<file path="config.mk">
export PLATFORM = asap7
export DESIGN_NAME = mod_m_prog_counter
export DESIGN_NICKNAME = d
export VERILOG_FILES = /design/src/rtl/mod_m_prog_counter.sv
export SDC_FILE = /design/constraint.sdc
export NUM_CORES = 1
export LEC_CHECK = 0
export ABC_CLOCK_PERIOD_IN_PS = 1240
export BUFFER_PORTS_ARGS = -buffer_cell BUFx2_ASAP7_75t_R
export CORE_ASPECT_RATIO = 2
export CORE_MARGIN = 1.5
export CORE_UTILIZATION = 35
export CORNER = TC
export CTS_CLUSTER_DIAMETER = 10
export CTS_CLUSTER_SIZE = 10
export DETAILED_ROUTE_END_ITERATION = 16
export PLACE_DENSITY_LB_ADDON = 0.25
export SLEW_MARGIN = 10
export SYNTH_ARGS = -nofsm -noshare
export SYNTH_HDL_FRONTEND = slang
export SYNTH_SLANG_ARGS = --single-unit
</file>
<file path="constraint.sdc">
# times in ps, capacitances in fF
create_clock -name clk -period 1240 [get_ports clk]
set_clock_uncertainty 20 [all_clocks]
set_input_delay 248 -clock clk [delete_from_list [all_inputs] [get_ports clk]]
set_output_delay 248 -clock clk [all_outputs]
set_load 1 [all_outputs]
</file>
<file path="src/rtl/mod_m_prog_counter.sv">
// mod_m_prog_counter: programmable modulo up/down counter, free-running or one-shot, with load, tick, wrap, done and busy.
//   Ports: clk, reset (sync, active-high); en, up, mode, start, load, load_val[W], mod_val[W];
//          count[W] (registered), tick (comb), wrap/busy/done (registered).
module mod_m_prog_counter #(
  parameter int W = 8,
  parameter longint M = 10
) (
  input  logic         clk,
  input  logic         reset,
  input  logic         en,
  input  logic         up,
  input  logic         mode,
  input  logic         start,
  input  logic         load,
  input  logic [W-1:0] load_val,
  input  logic [W-1:0] mod_val,
  output logic [W-1:0] count,
  output logic         tick,
  output logic         wrap,
  output logic         busy,
  output logic         done
);
  typedef enum logic [1:0] {S_IDLE, S_RUN, S_DONE} state_t;
  state_t state;
  logic [W-1:0] mod_reg, lim, rst_val;
  logic [W:0] mod_eff, mod_nxt;
  logic step;
  assign busy = state == S_RUN;
  // mod_nxt is the modulus that takes effect at this edge's boundary, so the
  // restart value and the load clamp are taken from it rather than mod_reg.
  always_comb begin
    mod_eff = mod_reg == '0 ? (W+1)'(M) : {1'b0, mod_reg};
    mod_nxt = mod_val == '0 ? (W+1)'(M) : {1'b0, mod_val};
    lim = W'(mod_nxt - (W+1)'(1));
    rst_val = up ? '0 : lim;
    step = en & busy & ~load;
    tick = step & ({1'b0, count} == (up ? mod_eff - (W+1)'(1) : '0));
  end
  always_ff @(posedge clk) begin
    if (reset) begin
      count <= '0;
      mod_reg <= W'(M);
      wrap <= 1'b0;
      done <= 1'b0;
      state <= mode ? S_IDLE : S_RUN;
    end else if (load) begin
      mod_reg <= mod_val;
      count <= load_val > lim ? lim : load_val;
      wrap <= 1'b0;
      done <= 1'b0;
    end else begin
      wrap <= tick;
      done <= tick & mode;
      case (state)
        S_IDLE:
          if (!mode) state <= S_RUN;
          else if (start) begin
            state <= S_RUN;
            count <= rst_val;
            mod_reg <= mod_val;
          end
        S_RUN:
          if (tick) begin
            count <= rst_val;
            mod_reg <= mod_val;
            if (mode) state <= S_DONE;
          end else if (step) count <= up ? count + 1'b1 : count - 1'b1;
        default: state <= S_IDLE;
      endcase
    end
  end
endmodule

</file>
==> flow_metrics.py, run 1 <==
metrics = {
    "run_status": {
        "status": "completed",
    },
    "timing": {
        "slew_violations": 0,
        "rsz0062_at_grt": "false",
        "setup_viol": 0,
        "final_hold_viol_count": 0,
        "fin_crit_sh_pct": 63.5,
        "tightest_slew_ps": 149,
        "period_needed_ps": 787,
        "tns_ps": 0,
        "relSlewSlack_pct": 53.5,
        "fmax_mhz": 1270,
        "final.setup.worst_slack_ps": 453,
        "hold-worst-slack_ps": 41.6,
    },
    "setup_path": {
        "rr_startpoint": "mod_reg[0]$_SDFFE_PP0P_",
        "end_kind": "output port",
        "arrival_ps": 519,
        "ff2ff_setup_slack_ps": 772,
        "regToRegEndpoint": "mod_reg[3]$_SDFFE_PP1P_",
        "r2r_cells": 8,
        "cp.required_ps": 972,
        "crit_start": "up",
        "crit_path_end": "tick",
        "startpoint_type": "primary input",
        "worstSetupPathType": "in -> out",
        "cp_max_fo": 14,
    },
    "floorplan": {
        "dieWidth_um": 9.84,
        "ioPinCount": 35,
        "initial_core_util_pct": 35.7,
        "dieArea_um2": 164,
        "coreArea_um2": 91.9,
        "dieHeight_um": 16.7,
        "rows": 50,
    },
    "grt": {
        "grt_max_degree": 21,
        "grt-ovfl-total": 0,
        "track_usage_pct": 5.72,
        "grt_pass1_vias": 2491,
        "grt_pass1_wl_um": 1210,
    },
    "synthesis": {
        "synth_compound_area_share_pct": 34.5,
        "netlist_area_um2": 32.8,
        "synth-simple-area-share_pct": 26.1,
        "avgSynthCellArea_um2": 0.122,
        "synthArstFlopShare_pct": 0,
        "synth_xor_area_share_pct": 10.4,
        "synth_comb_area_leader": "compound AO/OA/AOI/OAI gates",
        "synth_seq_cells": 20,
        "ys_seq_area_share_pct": 17.8,
        "synth_cell_type_count": 39,
        "synth-adder-area-share_pct": 2.49,
        "syn_inst": 269,
        "synth_fp_nets": 296,
        "yosysWarningCount": 1,
        "synth_flop_cell": "DFFHQNx1",
    },
    "clocking": {
        "cts_root_buffer": "BUFx4",
        "postCtsSetupRepairBufs": 0,
        "cts-root-to-sink-buffers": 2,
        "cts-htree-levels": 1,
        "cts_resized": 0,
        "clk_latency_ps": 53,
        "cts_inserted_buffers": 3,
        "path_clk_slew_ps": 24,
        "cts_hold_buf": 0,
        "cts.sinks": 20,
        "cts_tree": "built",
    },
    "placed_design": {
        "dpl_worst_slack_ps": 455,
        "dp_hpwl_um": 651,
        "dp_cells": 388,
        "gp_congestion": 0.530,
        "io_buffers": 34,
        "placed_area_um2": 36.7,
    },
    "final_layout": {
        "final_cell_area_um2": 37.1,
        "diodes": 0,
        "post-route-util_pct": 40.4,
        "fin_cells": 392,
        "final_nets": 320,
        "n_fill_cell": 508,
        "drive_gt1_share_pct": 39.7,
        "syn2layout_area_growth_pct": 13.2,
        "regArea_um2": 5.83,
        "multi_input_area_um2": 24.1,
    },
    "detailed_routing": {
        "avgViaCountPerCell": 6.26,
        "drc": 0,
        "wl_um": 754,
        "drt_iter0_drc": 39,
        "wl_per_cell_um": 1.92,
        "ant_nets": 0,
        "num_vias": 2455,
        "drt_pre_antenna_iters": 3,
    },
    "worst_hold_path": {
        "hold_path_class": "reg -> reg",
    },
    "power_and_ir_drop": {
        "p_switching_uw": 30.1,
        "p_int_uw": 49.1,
        "power.density_nw_per_um2": 2130,
        "seq_power_share_pct": 35.0,
        "peakVddDrop_v": 0.000389,
        "p_leak_nw": 26.2,
        "comb_power_share_pct": 49.8,
        "finalPower_uw": 79.2,
        "p_clk_share_pct": 15.2,
        "switching_share_pct": 38.0,
    },
    "flow_run": {
        "cap_violations": 0,
    },
}
[cells in the final DEF, fill, tap and decap left out, drive strengths merged, types with 12 or more instances in the layout]
cell type	count
AND4	12
AO21	16
AOI21	15
BUF	38
DFFHQN	20
INV	31
NAND2	15
NOR2	18
OA211	20
XNOR2	18
[cell usage after synthesis, types with 2 or more instances]
cell type | count | area (um^2)
BUFx3 | 2 | 0.175
INVx1 | 30 | 1.31
OR2x2 | 7 | 0.612
BUFx6f | 5 | 0.729
FAx1 | 4 | 0.816
AOI211x1 | 3 | 0.525
OR3x1 | 8 | 0.700
AND4x1 | 11 | 1.12
NOR2x1 | 18 | 1.57
OR5x1 | 3 | 0.350
AOI21x1 | 15 | 1.75
XNOR2x1 | 2 | 0.350
OA31x2 | 8 | 1.75
XNOR2x2 | 16 | 2.57
OAI21x1 | 5 | 0.583
OA211x2 | 20 | 2.33
AO21x1 | 15 | 1.31
OR4x1 | 6 | 0.612
OA21x2 | 6 | 0.612
AND2x2 | 11 | 0.962
AND5x1 | 2 | 0.233
AND3x1 | 6 | 0.525
DFFHQNx1 | 20 | 5.83
BUFx2 | 8 | 0.583
AO221x1 | 8 | 1.17
NAND2x1 | 15 | 1.31
XOR2x2 | 3 | 0.481
[cell families (layout without fill, tap and decap cells)]
kind of cell             count (synthesis)  in the layout
flip-flops                              20             20
XOR/XNOR                                21             21
adder cells (fa/ha/maj)                  4              4
buffers and inverters                   46             69
AND/OR/NAND/NOR                         90             90
AO/OA/AOI/OAI                           88             88
[routing by layer]
metal | part of all wire [%] | track usage [%] | wire length [um]
M2 | 30 | 8.81 | 224
M3 | 60 | 14.5 | 453
M4 | 4.0 | 1.00 | 30
M5 | 6.0 | 2.86 | 45
M6 | 0 | 0 | 0
M7 | 0 | 0 | 0
[worst max-delay path, cell delays in order]
cell and delay [ps]:
BUFx2 43, INVx2 38, AOI211x1 29, XNOR2x1 25, OA211x2 29, AND5x1 67
BUFx2 34
[worst min path at each step]
stage                             from  slack [ps]  depth (start not counted)                  to
floorplan           state[0]$_DFFE_PP_          37                          1  state[0]$_DFFE_PP_
global placement    state[0]$_DFFE_PP_          41                          1  state[0]$_DFFE_PP_
detailed placement  state[0]$_DFFE_PP_          41                          1  state[0]$_DFFE_PP_
CTS                 state[0]$_DFFE_PP_          41                          1  state[0]$_DFFE_PP_
global route        state[0]$_DFFE_PP_          43                          1  state[0]$_DFFE_PP_
finish              state[0]$_DFFE_PP_          42                          1  state[0]$_DFFE_PP_
[cell type report]
type	instances	share of cell area, %
clock buffer	4	1.14
inverter	31	3.69
tap	100	7.86
sequential	20	15.7
multi-input combinational	203	64.9
timing repair buffer	34	6.68
[power by group through the flow]
stage | Combinational (mW) | Sequential (mW) | Clock (mW)
6_report | 0.0394 | 0.0277 | 0.0120
5_1_grt | 0.0417 | 0.0280 | 0.0128
4_1_cts | 0.0397 | 0.0277 | 0.0123
3_5_place_dp | 0.0396 | 0.0285 | 0
3_3_place_gp | 0.0395 | 0.0285 | 0
2_1_floorplan | 0.0351 | 0.0270 | 0
Note: power is estimated with default switching activity, not from simulation.
==> run 2: changes to the inputs <==
--- a/config.mk
+++ b/config.mk
@@ -5,7 +5,8 @@
 export SDC_FILE = /design/constraint.sdc
 export NUM_CORES = 1
 export LEC_CHECK = 0
-export ABC_CLOCK_PERIOD_IN_PS = 1240
+export ABC_AREA = 1
+export ABC_CLOCK_PERIOD_IN_PS = 690
 export BUFFER_PORTS_ARGS = -buffer_cell BUFx2_ASAP7_75t_R
 export CORE_ASPECT_RATIO = 2
 export CORE_MARGIN = 1.5
==> constraint.sdc (replaced) <==
# times in ps, capacitances in fF
create_clock -name clk -period 690 [get_ports clk]
set_clock_uncertainty 20 [all_clocks]
set_input_delay 138 -clock clk [delete_from_list [all_inputs] [get_ports clk]]
set_output_delay 138 -clock clk [all_outputs]
set_load 1 [all_outputs]
==> flow_metrics.py, run 2 <==
metrics = {
    "run_status": {
        "status": "completed",
    },
    "detailed_routing": {
        "wl_um": 811,
        "num_vias": 2655,
        "drt_pre_antenna_iters": 3,
        "ant_nets": 0,
        "avgViaCountPerCell": 5.54,
        "drc": 0,
        "drt_iter0_drc": 7,
        "wl_per_cell_um": 1.69,
    },
    "synthesis": {
        "yosysTopAreaCellShare_pct": 15.0,
        "syn_inst": 343,
        "synth_area_leader_cell": "DFFHQNx1",
        "synth_flop_cell": "DFFHQNx1",
        "yosysWarningCount": 1,
        "ys_seq_area_share_pct": 15.0,
        "synth.top_cells.by_count": "INVx1, AOI21x1, OAI21x1, NAND2x1, NOR2x1",
        "synth_fp_nets": 370,
        "avgSynthCellArea_um2": 0.113,
        "synth_most_common_cell": "INVx1",
        "synth_seq_cells": 20,
        "synthTopCellsByArea": "DFFHQNx1, AOI21x1, OAI21x1",
        "netlist_area_um2": 38.8,
        "synthArstFlopShare_pct": 0,
        "synth_cell_type_count": 32,
    },
    "clocking": {
        "cts-htree-levels": 1,
        "cts_tree": "built",
        "path_clk_slew_ps": 23,
        "cts-root-to-sink-buffers": 2,
        "cts_hold_buf": 0,
        "cts_inserted_buffers": 3,
        "clk_latency_ps": 54,
        "cts.sinks": 20,
        "cts_root_buffer": "BUFx4",
        "cts_resized": 0,
        "postCtsSetupRepairBufs": 0,
    },
    "setup_path": {
        "end_kind": "output port",
        "regToRegEndpoint": "mod_reg[7]$_SDFFE_PP0P_",
        "cp.depth": 11,
        "crit_start": "load",
        "rr_startpoint": "mod_reg[0]$_SDFFE_PP0P_",
        "cp_cell_sequence": "BUFx2 -> INVx1 -> NAND2x1 -> NOR3x1 -> OAI21x1 -> NOR2x1 -> NAND3x1 -> NOR2x2 -> NAND2x1 -> INVx1 -> BUFx2",
        "critPathBufInv": 4,
        "worstSetupPathType": "in -> out",
        "slowest_delay_ps": 35,
        "arrival_ps": 386,
        "critPathTopFamily": "simple AND/OR/NAND/NOR gates",
        "crit_path_end": "tick",
        "cp_max_fo": 7,
        "startpoint_type": "primary input",
        "cp.required_ps": 532,
        "r2r_cells": 12,
        "ff2ff_setup_slack_ps": 225,
        "slowest_stage": "INVx1",
    },
    "timing": {
        "fin_crit_sh_pct": 78.9,
        "tightest_slew_ps": 148,
        "hold-worst-slack_ps": 43.8,
        "relSlewSlack_pct": 53.6,
        "final_hold_viol_count": 0,
        "fmax_mhz": 1840,
        "slew_violations": 0,
        "setup_viol": 0,
        "tns_ps": 0,
        "rsz0062_at_grt": "false",
        "period_needed_ps": 544,
    },
    "grt": {
        "grt-ovfl-total": 0,
        "m3_usage_pct": 14.3,
        "grt.busiest_layer": "M3",
        "grt_pass1_wl_um": 1320,
        "use_m4_pct": 0.601,
        "use_m2_pct": 8.82,
        "grt_pass1_vias": 2759,
        "grt_max_degree": 17,
        "track_usage_pct": 5.52,
    },
    "final_layout": {
        "drive_gt1_share_pct": 26.1,
        "final_common_cell": "INVx1",
        "syn2layout_area_growth_pct": 13.0,
        "mostFrequentLayoutCells": "INVx1, AOI21x1, OAI21x1",
        "fin_cells": 479,
        "final_cell_area_um2": 43.8,
        "final_nets": 399,
        "diodes": 0,
    },
    "worst_hold_path": {
        "hold_path_class": "reg -> reg",
        "holdPathStages": 1,
    },
    "floorplan": {
        "rows": 54,
        "coreArea_um2": 108,
        "dieHeight_um": 17.9,
        "ioPinCount": 35,
        "dieArea_um2": 187,
        "initial_core_util_pct": 35.9,
        "dieWidth_um": 10.4,
    },
    "placed_design": {
        "dp_hpwl_um": 740,
        "gp_congestion": 0.555,
        "dp_cells": 475,
        "io_buffers": 34,
        "placed_area_um2": 43.4,
    },
    "power_and_ir_drop": {
        "power.density_nw_per_um2": 4530,
        "p_leak_nw": 29.7,
        "peakVddDrop_v": 0.000916,
    },
    "flow_run": {
        "cap_violations": 0,
    },
}
-- run 2: layout make-up --
| class | instances | area (um^2) |
|---|---|---|
| Clock buffer | 4 | 0.423 |
| Fill cell | 611 | 64.1 |
| Inverter | 65 | 2.97 |
| Multi-Input combinational cell | 247 | 28.9 |
| Sequential cell | 20 | 5.83 |
| Tap cell | 108 | 3.15 |
| Timing Repair Buffer | 35 | 2.57 |
-- run 2: metal layers --
layer	up-vias	wire length (um)
M3	56	508
M4	24	25
M1	1138	-
M6	0	0
M2	1437	237
M5	0	40
M7	-	0
-- run 2: cell families after synthesis --
logic type,after synthesis,synth area share [%]
AO/OA/AOI/OAI,102,30.7
buffers and inverters,76,10.5
flip-flops,20,15.0
AND/OR/NAND/NOR,124,34.6
adder cells (fa/ha/maj),5,2.45
XOR/XNOR,16,6.70
-- run 2: worst min-delay path by stage --
stage / start / endpoint / slack, ps
2_1_floorplan: mod_reg[3]$_SDFFE_PP1P_ / mod_reg[3]$_SDFFE_PP1P_ / 39
5_1_grt: mod_reg[3]$_SDFFE_PP1P_ / mod_reg[3]$_SDFFE_PP1P_ / 46
4_1_cts: mod_reg[3]$_SDFFE_PP1P_ / mod_reg[3]$_SDFFE_PP1P_ / 44
6_report: mod_reg[3]$_SDFFE_PP1P_ / mod_reg[3]$_SDFFE_PP1P_ / 44
3_3_place_gp: mod_reg[3]$_SDFFE_PP1P_ / mod_reg[3]$_SDFFE_PP1P_ / 44
3_5_place_dp: mod_reg[3]$_SDFFE_PP1P_ / mod_reg[3]$_SDFFE_PP1P_ / 44
-- run 2: power by group --
part / internal, mW / total [mW] / switching, mW
logic: 0.0487 / 0.119 / 0.0705
registers: 0.0469 / 0.0574 / 0.0105
clock network: 0.0105 / 0.0218 / 0.0113
total: 0.106 / 0.198 / 0.0923
-- run 2: per-stage QoR --
step | worst slack [ps] | utilization, % | total power, mW
floorplan | 189 | - | 0.164
global placement | 145 | 40.2 | 0.179
detailed placement | 144 | 40.2 | 0.179
CTS | 145 | 40.6 | 0.201
global route | 133 | 40.6 | 0.208
finish | 146 | 40.6 | 0.198
==> run 3: changes to the inputs <==
--- a/config.mk
+++ b/config.mk
@@ -6,7 +6,7 @@
 export NUM_CORES = 1
 export LEC_CHECK = 0
 export ABC_AREA = 1
-export ABC_CLOCK_PERIOD_IN_PS = 690
+export ABC_CLOCK_PERIOD_IN_PS = 480
 export BUFFER_PORTS_ARGS = -buffer_cell BUFx2_ASAP7_75t_R
 export CORE_ASPECT_RATIO = 2
 export CORE_MARGIN = 1.5
==> constraint.sdc (replaced) <==
# times in ps, capacitances in fF
create_clock -name clk -period 480 [get_ports clk]
set_clock_uncertainty 20 [all_clocks]
set_input_delay 96 -clock clk [delete_from_list [all_inputs] [get_ports clk]]
set_output_delay 96 -clock clk [all_outputs]
set_load 1 [all_outputs]
==> flow_metrics.py, run 3 (synthesis results as in run 2) <==
metrics = {
    "run_status": {
        "status": "completed",
    },
    "final_layout": {
        "final_nets": 421,
        "diodes": 0,
        "final_common_cell": "INVx1",
        "syn2layout_area_growth_pct": 18.3,
        "mostFrequentLayoutCells": "INVx1, AOI21x1, OAI21x1",
        "drive_gt1_share_pct": 30.5,
        "final_cell_area_um2": 45.9,
    },
    "setup_path": {
        "slowest_delay_ps": 64,
        "cp.required_ps": 364,
        "cp_cell_sequence": "BUFx3 -> AND2x2 -> AO21x1 -> AOI21x1 -> AND2x2 -> NOR2x1 -> NAND3x1 -> NOR2x2 -> NAND2x1 -> INVx1 -> BUFx2",
        "end_kind": "output port",
        "arrival_ps": 348,
        "startpoint_type": "flip-flop",
        "crit_top_cell": "AND2x2",
        "slowest_stage": "DFFHQNx2",
        "worstSetupPathType": "reg -> out",
        "cp_max_fo": 4,
        "r2r_cells": 11,
    },
    "power_and_ir_drop": {
        "power.density_nw_per_um2": 6480,
        "peakVddDrop_v": 0.00131,
        "p_leak_nw": 32.7,
    },
    "grt": {
        "grt.busiest_layer": "M3",
        "m3_usage_pct": 14.8,
        "track_usage_pct": 5.62,
        "use_m4_pct": 0.622,
        "grt_pass1_wl_um": 1350,
        "grt_pass1_vias": 2864,
        "use_m2_pct": 8.93,
        "grt-ovfl-total": 0,
        "grt_max_degree": 17,
    },
    "timing": {
        "slew_violations": 0,
        "period_needed_ps": 464,
        "tns_ps": 0,
        "final_hold_viol_count": 0,
        "hold-worst-slack_ps": 47.0,
        "fmax_mhz": 2160,
        "rsz0062_at_grt": "false",
        "relSlewSlack_pct": 65.1,
        "fin_crit_sh_pct": 96.6,
        "tightest_slew_ps": 112,
        "setup_viol": 0,
    },
    "floorplan": {
        "dieArea_um2": 187,
        "dieHeight_um": 17.9,
        "ioPinCount": 35,
        "initial_core_util_pct": 35.9,
        "rows": 54,
        "dieWidth_um": 10.4,
        "coreArea_um2": 108,
    },
    "detailed_routing": {
        "ant_nets": 0,
        "drt_pre_antenna_iters": 2,
        "drc": 0,
        "avgViaCountPerCell": 5.48,
        "drt_iter0_drc": 26,
        "wl_um": 817,
        "num_vias": 2745,
        "wl_per_cell_um": 1.63,
    },
    "clocking": {
        "cts-root-to-sink-buffers": 2,
        "cts_tree": "built",
        "cts-htree-levels": 1,
        "cts_inserted_buffers": 3,
        "cts_root_buffer": "BUFx4",
        "cts.sinks": 20,
        "clk_latency_ps": 54,
        "cts_hold_buf": 0,
        "path_clk_slew_ps": 23,
    },
    "flow_run": {
        "cap_violations": 0,
    },
    "worst_hold_path": {
        "hold_path_class": "in -> reg",
        "holdPathStages": 3,
    },
    "placed_design": {
        "dp_hpwl_um": 756,
        "gp_congestion": 0.545,
        "placed_area_um2": 44.9,
        "io_buffers": 34,
    },
}
==> run 3: cell count changes in the layout (fill, tap and decap cells not counted), sizes merged <==
cell  delta
BUF     +22
==> run 3: area by class of cell <==
class                           count  area [um^2]
Clock buffer                        4        0.423
Fill cell                         613         62.0
Inverter                           65         2.97
Multi-Input combinational cell    247         28.9
Sequential cell                    20         5.85
Tap cell                          108         3.15
Timing Repair Buffer               57         4.61
==> run 3: repair_timing <==
item                                    in CTS  in global routing
pin swaps                                    0                  0
setup buffers                                3                  3
endpoints found under the setup margin       1                  1
resized for setup                            1                  0
==> run 3: path summary, 6_finish.rpt <==
kind                      startpoint                       to  slack (ps)
max          mod_reg[0]$_SDFFE_PP0P_                     tick          16
min                       mod_val[1]  mod_reg[1]$_SDFFE_PP1P_          47
max reg2reg    count[0]$_SDFFE_PP0P_    count[7]$_SDFFE_PP0P_          82
min reg2reg  mod_reg[3]$_SDFFE_PP1P_  mod_reg[3]$_SDFFE_PP1P_          50
==> run 3: critical path: cells and delay by family (launching register included) <==
| kind | cells | cell delay, ps |
|---|---|---|
| AND/OR/NAND/NOR | 6 | 123 |
| buffers and inverters | 3 | 65 |
| flip-flops | 1 | 64 |
| AO/OA/AOI/OAI | 2 | 42 |
==> run 3: power by group <==
part | switching [mW] | total, mW | internal (mW)
sequential | 0.0113 | 0.0789 | 0.0676
clock | 0.0164 | 0.0316 | 0.0152
combinational | 0.108 | 0.186 | 0.0789
==> run 3: stage by stage <==
step	total power [mW]	std cells	setup slack, ps	utilization (%)
floorplan	0.236	343	24.9	-
global placement	0.265	491	11.9	41.6
detailed placement	0.266	491	6.10	41.6
CTS	0.299	498	6.72	42.3
global route	0.310	501	0.405	42.5
finish	0.297	501	16.2	42.5
==> run 3: routing by layer <==
metal	wire length [um]	vias up
M2	242	1484
M3	522	53
M4	18	24
M7	0	-
M6	0	0
M1	-	1184
M5	33	0
